### config.mk
export PLATFORM = ihp-sg13g2
export DESIGN_NAME = exe_mem_pipe_reg_flat
export DESIGN_NICKNAME = d
export VERILOG_FILES = /design/src/rtl/exe_mem_pipe_reg_if.sv /design/src/rtl/exe_mem_pipe_reg.sv /design/src/flat_wrapper.sv
export SDC_FILE = /design/constraint.sdc
export NUM_CORES = 1
export LEC_CHECK = 0
export ABC_CLOCK_PERIOD_IN_PS = 1680
export BUFFER_PORTS_ARGS = -buffer_cell sg13g2_buf_2
export CORE_MARGIN = 17
export CORE_UTILIZATION = 35
export DETAILED_ROUTE_END_ITERATION = 10
export PLACE_DENSITY = 0.57
export SYNTH_ARGS = -nofsm -noshare
export SYNTH_HDL_FRONTEND = slang
export SYNTH_SLANG_ARGS = --single-unit
### constraint.sdc
create_clock -name clk -period 1.68 [get_ports clk]
set_clock_uncertainty 0.2 [all_clocks]
set_input_delay 0.252 -clock clk [delete_from_list [all_inputs] [get_ports clk]]
set_output_delay 0.252 -clock clk [all_outputs]
set_load 0.05 [all_outputs]
### src/rtl/exe_mem_pipe_reg_if.sv
// rtl/exe_mem_pipe_reg_if.sv - EXE->MEM handshake and payload bundle for exe_mem_pipe_reg
interface exe_mem_pipe_reg_if #(
  parameter int DATA_W = 32,
  parameter int DEST_W = 4,
  parameter int CNT_W  = 16
);
  // EXE side
  logic              inValid;
  logic              inReady;
  logic              writeBackEnIn;
  logic              memReadEnIn;
  logic              memWriteEnIn;
  logic [DATA_W-1:0] resultALUIn;
  logic [DATA_W-1:0] storeValIn;
  logic [DEST_W-1:0] destIn;
  // MEM side
  logic              outValid;
  logic              outReady;
  logic              writeBackEn;
  logic              memReadEn;
  logic              memWriteEn;
  logic [DATA_W-1:0] resultALU;
  logic [DATA_W-1:0] storeVal;
  logic [DEST_W-1:0] dest;
  logic [CNT_W-1:0]  stallCount;

  // Surrounding pipeline: drives the EXE request and the MEM acceptance
  modport master (
    output inValid, writeBackEnIn, memReadEnIn, memWriteEnIn,
    output resultALUIn, storeValIn, destIn, outReady,
    input  inReady, outValid, writeBackEn, memReadEn, memWriteEn,
    input  resultALU, storeVal, dest, stallCount
  );

  // Pipeline register itself
  modport slave (
    input  inValid, writeBackEnIn, memReadEnIn, memWriteEnIn,
    input  resultALUIn, storeValIn, destIn, outReady,
    output inReady, outValid, writeBackEn, memReadEn, memWriteEn,
    output resultALU, storeVal, dest, stallCount
  );
endinterface

### src/rtl/exe_mem_pipe_reg.sv
// rtl/exe_mem_pipe_reg.sv - EXE->MEM pipeline register with flow control, flush and stall counter; EXE_MEM_SKID_EN adds a skid entry
module exe_mem_pipe_reg #(
  parameter int DATA_W = 32,
  parameter int DEST_W = 4,
  parameter int CNT_W  = 16
) (
  input  logic               clk,
  input  logic               rst,
  input  logic               flush,
  exe_mem_pipe_reg_if.slave  bus
);

  // Payload packs {writeBackEn, memReadEn, memWriteEn, resultALU, storeVal, dest}
  localparam int PL_W = 3 + 2 * DATA_W + DEST_W;

  logic              r_main_valid;
  logic [PL_W-1:0]   r_main_pl;
  logic [CNT_W-1:0]  r_stall_cnt;

  logic [PL_W-1:0]   w_in_pl;
  logic              w_in_ready;
  logic              w_in_fire;
  logic              w_wb;
  logic              w_mr;
  logic              w_mw;
  logic [DATA_W-1:0] w_res;
  logic [DATA_W-1:0] w_sv;
  logic [DEST_W-1:0] w_dest;

  assign w_in_pl   = {bus.writeBackEnIn, bus.memReadEnIn, bus.memWriteEnIn,
                      bus.resultALUIn, bus.storeValIn, bus.destIn};
  assign w_in_fire = bus.inValid && w_in_ready;

`ifdef EXE_MEM_SKID_EN
  logic            r_skid_valid;
  logic [PL_W-1:0] r_skid_pl;
  logic            w_main_free;

  // Ready is purely registered: only a full skid entry blocks the EXE stage
  assign w_in_ready  = !r_skid_valid;
  // Main entry is empty or being consumed this cycle
  assign w_main_free = !r_main_valid || bus.outReady;

  // Two-deep FIFO: main drives outputs, skid absorbs the instruction that arrives while main stalls
  always_ff @(posedge clk) begin
    if (rst) begin
      r_main_valid <= 1'b0;
      r_main_pl    <= '0;
      r_skid_valid <= 1'b0;
      r_skid_pl    <= '0;
    end else if (flush) begin
      r_main_valid <= 1'b0;
      r_skid_valid <= 1'b0;
    end else if (w_main_free) begin
      if (r_skid_valid) begin
        // Skid is older, so it refills main; inReady was low, so nothing new arrives
        r_main_pl    <= r_skid_pl;
        r_main_valid <= 1'b1;
        r_skid_valid <= 1'b0;
      end else if (w_in_fire) begin
        r_main_pl    <= w_in_pl;
        r_main_valid <= 1'b1;
      end else begin
        r_main_valid <= 1'b0;
      end
    end else if (w_in_fire) begin
      r_skid_pl    <= w_in_pl;
      r_skid_valid <= 1'b1;
    end
  end
`else
  logic w_out_fire;

  // Single entry: accept whenever the slot is empty or drains this cycle
  assign w_in_ready = !r_main_valid || bus.outReady;
  assign w_out_fire = r_main_valid && bus.outReady;

  // Main entry loads on every accepted instruction and empties on a lone consumption
  always_ff @(posedge clk) begin
    if (rst) begin
      r_main_valid <= 1'b0;
      r_main_pl    <= '0;
    end else if (flush) begin
      r_main_valid <= 1'b0;
    end else if (w_in_fire) begin
      r_main_pl    <= w_in_pl;
      r_main_valid <= 1'b1;
    end else if (w_out_fire) begin
      r_main_valid <= 1'b0;
    end
  end
`endif

  // Saturating count of cycles the MEM stage refuses a valid instruction; flush does not clear it
  always_ff @(posedge clk) begin
    if (rst) begin
      r_stall_cnt <= '0;
    end else if (r_main_valid && !bus.outReady && (r_stall_cnt != {CNT_W{1'b1}})) begin
      r_stall_cnt <= r_stall_cnt + 1'b1;
    end
  end

  assign {w_wb, w_mr, w_mw, w_res, w_sv, w_dest} = r_main_pl;

  // Enables are gated so an empty or squashed slot never touches memory or the register file
  assign bus.inReady     = w_in_ready;
  assign bus.outValid    = r_main_valid;
  assign bus.writeBackEn = w_wb & r_main_valid;
  assign bus.memReadEn   = w_mr & r_main_valid;
  assign bus.memWriteEn  = w_mw & r_main_valid;
  assign bus.resultALU   = w_res;
  assign bus.storeVal    = w_sv;
  assign bus.dest        = w_dest;
  assign bus.stallCount  = r_stall_cnt;

endmodule
### src/flat_wrapper.sv
// flat-port wrapper written by rule: the top's interface ports become plain ports
module exe_mem_pipe_reg_flat 
#(
  parameter int DATA_W = 32,
  parameter int DEST_W = 4,
  parameter int CNT_W  = 16
)
  (clk, rst, flush, bus_inValid, bus_writeBackEnIn, bus_memReadEnIn, bus_memWriteEnIn, bus_resultALUIn, bus_storeValIn, bus_destIn, bus_outReady, bus_inReady, bus_outValid, bus_writeBackEn, bus_memReadEn, bus_memWriteEn, bus_resultALU, bus_storeVal, bus_dest, bus_stallCount);
  exe_mem_pipe_reg_if #(.DATA_W(DATA_W), .DEST_W(DEST_W), .CNT_W(CNT_W)) bus_i ();
  input  logic clk;
  input  logic rst;
  input  logic flush;
  input wire logic [$bits(bus_i.inValid)-1:0] bus_inValid;
  input wire logic [$bits(bus_i.writeBackEnIn)-1:0] bus_writeBackEnIn;
  input wire logic [$bits(bus_i.memReadEnIn)-1:0] bus_memReadEnIn;
  input wire logic [$bits(bus_i.memWriteEnIn)-1:0] bus_memWriteEnIn;
  input wire logic [$bits(bus_i.resultALUIn)-1:0] bus_resultALUIn;
  input wire logic [$bits(bus_i.storeValIn)-1:0] bus_storeValIn;
  input wire logic [$bits(bus_i.destIn)-1:0] bus_destIn;
  input wire logic [$bits(bus_i.outReady)-1:0] bus_outReady;
  output wire logic [$bits(bus_i.inReady)-1:0] bus_inReady;
  output wire logic [$bits(bus_i.outValid)-1:0] bus_outValid;
  output wire logic [$bits(bus_i.writeBackEn)-1:0] bus_writeBackEn;
  output wire logic [$bits(bus_i.memReadEn)-1:0] bus_memReadEn;
  output wire logic [$bits(bus_i.memWriteEn)-1:0] bus_memWriteEn;
  output wire logic [$bits(bus_i.resultALU)-1:0] bus_resultALU;
  output wire logic [$bits(bus_i.storeVal)-1:0] bus_storeVal;
  output wire logic [$bits(bus_i.dest)-1:0] bus_dest;
  output wire logic [$bits(bus_i.stallCount)-1:0] bus_stallCount;
  assign bus_i.inValid = bus_inValid;
  assign bus_i.writeBackEnIn = bus_writeBackEnIn;
  assign bus_i.memReadEnIn = bus_memReadEnIn;
  assign bus_i.memWriteEnIn = bus_memWriteEnIn;
  assign bus_i.resultALUIn = bus_resultALUIn;
  assign bus_i.storeValIn = bus_storeValIn;
  assign bus_i.destIn = bus_destIn;
  assign bus_i.outReady = bus_outReady;
  assign bus_inReady = bus_i.inReady;
  assign bus_outValid = bus_i.outValid;
  assign bus_writeBackEn = bus_i.writeBackEn;
  assign bus_memReadEn = bus_i.memReadEn;
  assign bus_memWriteEn = bus_i.memWriteEn;
  assign bus_resultALU = bus_i.resultALU;
  assign bus_storeVal = bus_i.storeVal;
  assign bus_dest = bus_i.dest;
  assign bus_stallCount = bus_i.stallCount;
  exe_mem_pipe_reg #(.DATA_W(DATA_W), .DEST_W(DEST_W), .CNT_W(CNT_W)) u_core (.clk(clk), .rst(rst), .flush(flush), .bus(bus_i));
endmodule
* Yosys cells after proc, flatten, opt, wreduce, memory -nomap -nowiden
Cells that the tools add are included.
Storage, ports and cells: flip-flop bits (word level) 88, output and inout bits 89, logic and storage cells 21
Operators by class: $add $sub $neg 1, eq/ne operators 1, multiplexer cells 2, bitwise operators 4, reduce and logical (&&, ||, !) cells 10
Operator list (count):
- $add 16x1->16 const B | 1
- $ne 16x16->1 const B | 1
- $logic_and 1x1->1 | 4
- $and 1x1->1 | 3
- $logic_not 1->1 | 2
- $mux 1 | 2
- $reduce_and 2->1 | 1
- $reduce_bool 2->1 | 1
- $reduce_or 2->1 | 1
- $logic_or 1x1->1 | 1
- $not 1->1 | 1

* Depth between registers and ports, before layout
depth after elaboration 4, gate-level depth with buffers 7, mapped depth without buffers 5

* Worst setup path after synthesis
OpenSTA, ideal clock, no wires.
kind register -> register, from register u_core.r_main_valid (netlist: u_core.bus.outValid), to register u_core.r_main_pl[66], setup time 0.129 ns, arrival 1.198 ns, path slack 0.154 ns, cell stages (with the launch flop) 8, buffers on the path 2, clock period less this slack 1.526 ns, cell sequence dfrbpq_1 nor2b_2 inv_1 nand3b_1 buf_2 buf_2 nand2_1 a21oi_1
On the way: cells in the longest elaborated chain, start to end 4
Ends and longest elaborated chain:
- start: declaration | line exe_mem_pipe_reg.sv:16 | logic r_main_valid;
- start signal: assignment | line exe_mem_pipe_reg.sv:81 | r_main_valid <= 1'b0;
- start signal: assignment | line exe_mem_pipe_reg.sv:84 | r_main_valid <= 1'b0;
- start signal: assignment | line exe_mem_pipe_reg.sv:87 | r_main_valid <= 1'b1;
- $logic_not 1->1 | line exe_mem_pipe_reg.sv:75 | assign w_in_ready = !r_main_valid || bus.outReady;
- $logic_or 1x1->1 | line exe_mem_pipe_reg.sv:75
- via bus_inReady | line flat_wrapper.sv:21 | output wire logic [$bits(bus_i.inReady)-1:0] bus_inReady;
- $logic_and 1x1->1 | line exe_mem_pipe_reg.sv:32 | assign w_in_fire = bus.inValid && w_in_ready;
- $reduce_and 2->1 (no source line)
- end signal: assignment | line exe_mem_pipe_reg.sv:86 | r_main_pl <= w_in_pl;
- end: declaration | line exe_mem_pipe_reg.sv:17 | logic [PL_W-1:0] r_main_pl;
The timed path passes the listed nets, and every way through them passes these cells. A chain may end at the register's enable or synchronous reset.

* Final worst setup path
from input port flush, to register u_core.r_main_pl[28]
On the way: cells in the longest elaborated chain, start to end 2
Ends and longest elaborated chain:
- start: declaration | line flat_wrapper.sv:12 | input logic flush;
- $not 1->1 (no source line)
- $reduce_and 2->1 (no source line)
No other way between the ends.

==> summary.txt <==
Clock tree
  – Clk Latency, worst-skew pair: 290 ps
  – Total CTS buffers: 17
  – H-tree levels: 4
  – Worst-case clock buffer depth: 2
  – Post-CTS clock slew at the launch and capture registers of the worst setup and hold paths: 30 ps
  – Clock net sink count: 88
  – CTS tree: done
  – Root Buffer Master: sg13g2_buf_8

Timing
  – RSZ-0062 raised after global routing: no
  – Slew Viols, Final: 0
  – Period utilization: 93.9%
  – Post-layout min period: 1580 ps
  – Number of setup violations in the final report: 0
  – Upper clock frequency limit: 0.634 GHz
  – Number of max-fanout violations in the final report: 1
  – Worst rel slew slack: 88.1%
  – Setup TNS Final: 0 ps
  – Slew at the pin closest to its max-slew limit: 297 ps
  – Final hold vios: 0
  – Worst setup slack after layout: 103 ps
  – Hold slack: 93.7 ps

Global routing
  – Overflow after GRT: 0
  – First-pass GRT wire length: 27900 um
  – Largest net degree at the start of global routing: 17
  – Number of global-route vias before repair: 4018
  – GR Util All Layers: 7.41%
  – Number of antenna violations at the first check in global routing: 0

Critical path
  – Endpoint class of the critical path: flip-flop
  – Worst stage delay on the critical path: 380 ps
  – Internal reg-to-reg setup slack: 170 ps
  – Worst R2R Start: u_core.bus.stallCount[2]
  – Top fanout value on the critical path: 8
  – Cell depth of the worst flop-to-flop path: 4
  – Required time at the worst-slack endpoint: 1640 ps
  – Critical register-to-register path endpoint: u_core.bus.stallCount[12]
  – Arrival time reported for the critical path endpoint: 1530 ps
  – Worst-path cell chain: dlygate4sd3_1 -> buf_2 -> nor3_1 -> buf_1 -> buf_1 -> buf_2 -> nand2_1 -> a21oi_1
  – Type of the setup path with the least slack: input port to flip-flop
  – Destination of the critical timing path: u_core.r_main_pl[28]
  – Setup crit start kind: input port
  – Critical path origin: flush
  – Crit-path slowest cell: sg13g2_dlygate4sd3_1

Floorplan
  – Core Footprint: 0.0212 mm2
  – Vertical die dimension: 182 um
  – Top-level I/O count: 165
  – DIE AREA: 0.0331 mm2
  – Row cnt: 38
  – Count of inserted tapcells: 0
  – Width of the die: 182 um
  – Initial Utilization: 36.2%

Power and ir drop
  – Peak supply drop: 8140 uV
  – Psw: 0.000974 W
  – Leak Pwr: 692 nW
  – Share of total power in sequential cells: 53.1%
  – Power density relative to cell area: 488 mW/mm2
  – Combinational Power Share: 9.2%
  – Switching fraction of total power: 17.5%
  – Pint: 0.00459 W
  – Clock network power share: 37.7%

Yosys
  – Gate count of the mapped netlist: 489
  – Syn. warnings: 1
  – Most used DFF post-synth: sg13g2_dfrbpq_1
  – Flops & latches, synth: 88
  – Number of distinct library cells after synthesis: 28
  – Sequential area share after synthesis: 56.3%
  – Mapped Avg Cell Area: 15.7 um2
  – Synthesized cell area: 0.00766 mm2

Min path
  – Path class of the lowest-slack min-delay path: flip-flop to flip-flop

Final layout
  – Post-Layout Inst Area: 0.0114 mm2
  – Most frequent cells in the layout: sg13g2_buf_2, sg13g2_nand2_1, sg13g2_dfrbpq_1, sg13g2_tiehi, sg13g2_a21oi_1
  – Ratio of cells with drive above 1 in the final layout: 25.5%
  – Antenna diode count: 0
  – Multi-input logic area: 0.00257 mm2
  – # fillers: 1185
  – Final core occ: 53.9%
  – Commonest non-fill, non-tap cell in the layout: sg13g2_buf_2
  – Reg area: 0.00431 mm2
  – Area growth from synthesis to layout: 48.9%
  – Net count reported at finish: 862

Place
  – Cell area after placement: 0.00941 mm2
  – Number of I/O port buffers: 164
  – Final Wtd Congestion: 0.516
  – Sum of net half-perimeters after detailed placement: 13800 um
  – Worst setup slack after placement: 106 ps

Job
  – Max capacitance violation total: 0

Route
  – Antenna viol nets, final: 0
  – Detail-routed net length per standard cell: 22.8 um
  – Iteration-0 DRC Markers: 165
  – Metal4 Routed Length: 120 um
  – Wire length after detailed routing: 18000 um
  – Post-route DRC: 0
  – Via density: 4.80
  – Wire length on Metal2: 10800 um
  – Number of iterations in the first detailed-routing pass: 4
  – Vias post-DR: 3805
  – Metal3 layer wire length in the routed design: 7160 um

Status
  – Run status: complete, but fails checks
  – Failing checks: fanout limit
==> per-stage QoR <==
step,total power [W],cells
finish,0.00557,792
global route,0.00575,792
CTS,0.00562,792
detailed placement,0.00338,693
global placement,0.00338,692
floorplan,0.00324,576
==> routing by layer <==
| metal | track usage (%) | up-vias | part of all wire [%] |
|---|---|---|---|
| Metal1 | - | 2119 | - |
| Metal2 | 20.5 | 1662 | 60 |
| Metal3 | 10.3 | 24 | 40 |
| Metal4 | 0 | 0 | 0.67 |
| Metal5 | 0 | - | 0 |
==> power by group through the flow <==
| stage | clock [W] | sequential, W | combinational, W |
|---|---|---|---|
| 6_report | 0.00210 | 0.00296 | 0.000510 |
| 5_1_grt | 0.00223 | 0.00296 | 0.000552 |
| 4_1_cts | 0.00216 | 0.00296 | 0.000508 |
| 3_5_place_dp | 0 | 0.00298 | 0.000402 |
| 3_3_place_gp | 0 | 0.00298 | 0.000396 |
| 2_1_floorplan | 0 | 0.00297 | 0.000266 |
==> Yosys cell counts (all sizes together) (2+ instances only) <==
cell / n / area (um2)
dfrbpq: 88 / 4310
nand3b: 2 / 25.4
or2: 3 / 27.2
nor2b: 4 / 39.9
nor3: 11 / 99.8
nand2: 149 / 1080
a21oi: 83 / 786
and2: 4 / 36.3
nor4: 3 / 54.4
inv: 5 / 27.2
o21ai: 9 / 81.6
nor2: 10 / 72.6
nand4: 4 / 43.5
buf: 97 / 746
or3: 7 / 99.8
nand3: 3 / 27.2
mux2: 3 / 54.4
==> area by class of cell <==
class	count	area share [%]
multi-input combinational	298	22.5
clock buffer	17	6.57
timing repair buffer	288	26.9
inverter	5	0.239
tie	88	5.60
sequential	88	37.8
clock inverter	8	0.382
==> kinds of logic after synthesis <==
| kind of cell | synth area share [%] |
|---|---|
| simple gates | 21.5 |
| buf+inv | 10.1 |
| compound gates | 11.3 |
| flops | 56.3 |
| mux | 0.710 |
| other cells | 0.0947 |
==> worst max-delay path: cells and delay by family <==
family          cells  cell delay (ps)
simple gates        2              230
buf+inv             5              970
compound gates      1               90
==> how the worst min path moves through the flow <==
stage | start | end | slack [ps] | cells past startpoint
6_report | u_core.r_main_pl[38] | u_core.r_main_pl[38] | 90 | 2
5_1_grt | u_core.r_main_pl[40] | u_core.r_main_pl[40] | 110 | 2
4_1_cts | u_core.r_main_pl[38] | u_core.r_main_pl[38] | 100 | 2
3_5_place_dp | u_core.r_main_pl[38] | u_core.r_main_pl[38] | 90 | 2
3_3_place_gp | u_core.r_main_pl[44] | u_core.r_main_pl[44] | 80 | 2
2_1_floorplan | u_core.r_main_pl[0] | u_core.r_main_pl[0] | 80 | 2
==> what timing repair did <==
action                                  in CTS  in global routing
hold endpoints to repair                    73                  0
endpoints found under the setup margin       0                  7
hold buffers                                74                  0
gates resized for setup                      0                  2
setup buffers                                0                  0
==> sequential cells by signal (all words and copies together) (netlist names) <==
| name | flops |
|---|---|
| u_core.bus.outValid | 1 |
| u_core.bus.stallCount | 16 |
| u_core.r_main_pl | 71 |
No activity file was read; power rests on OpenSTA's default activity.
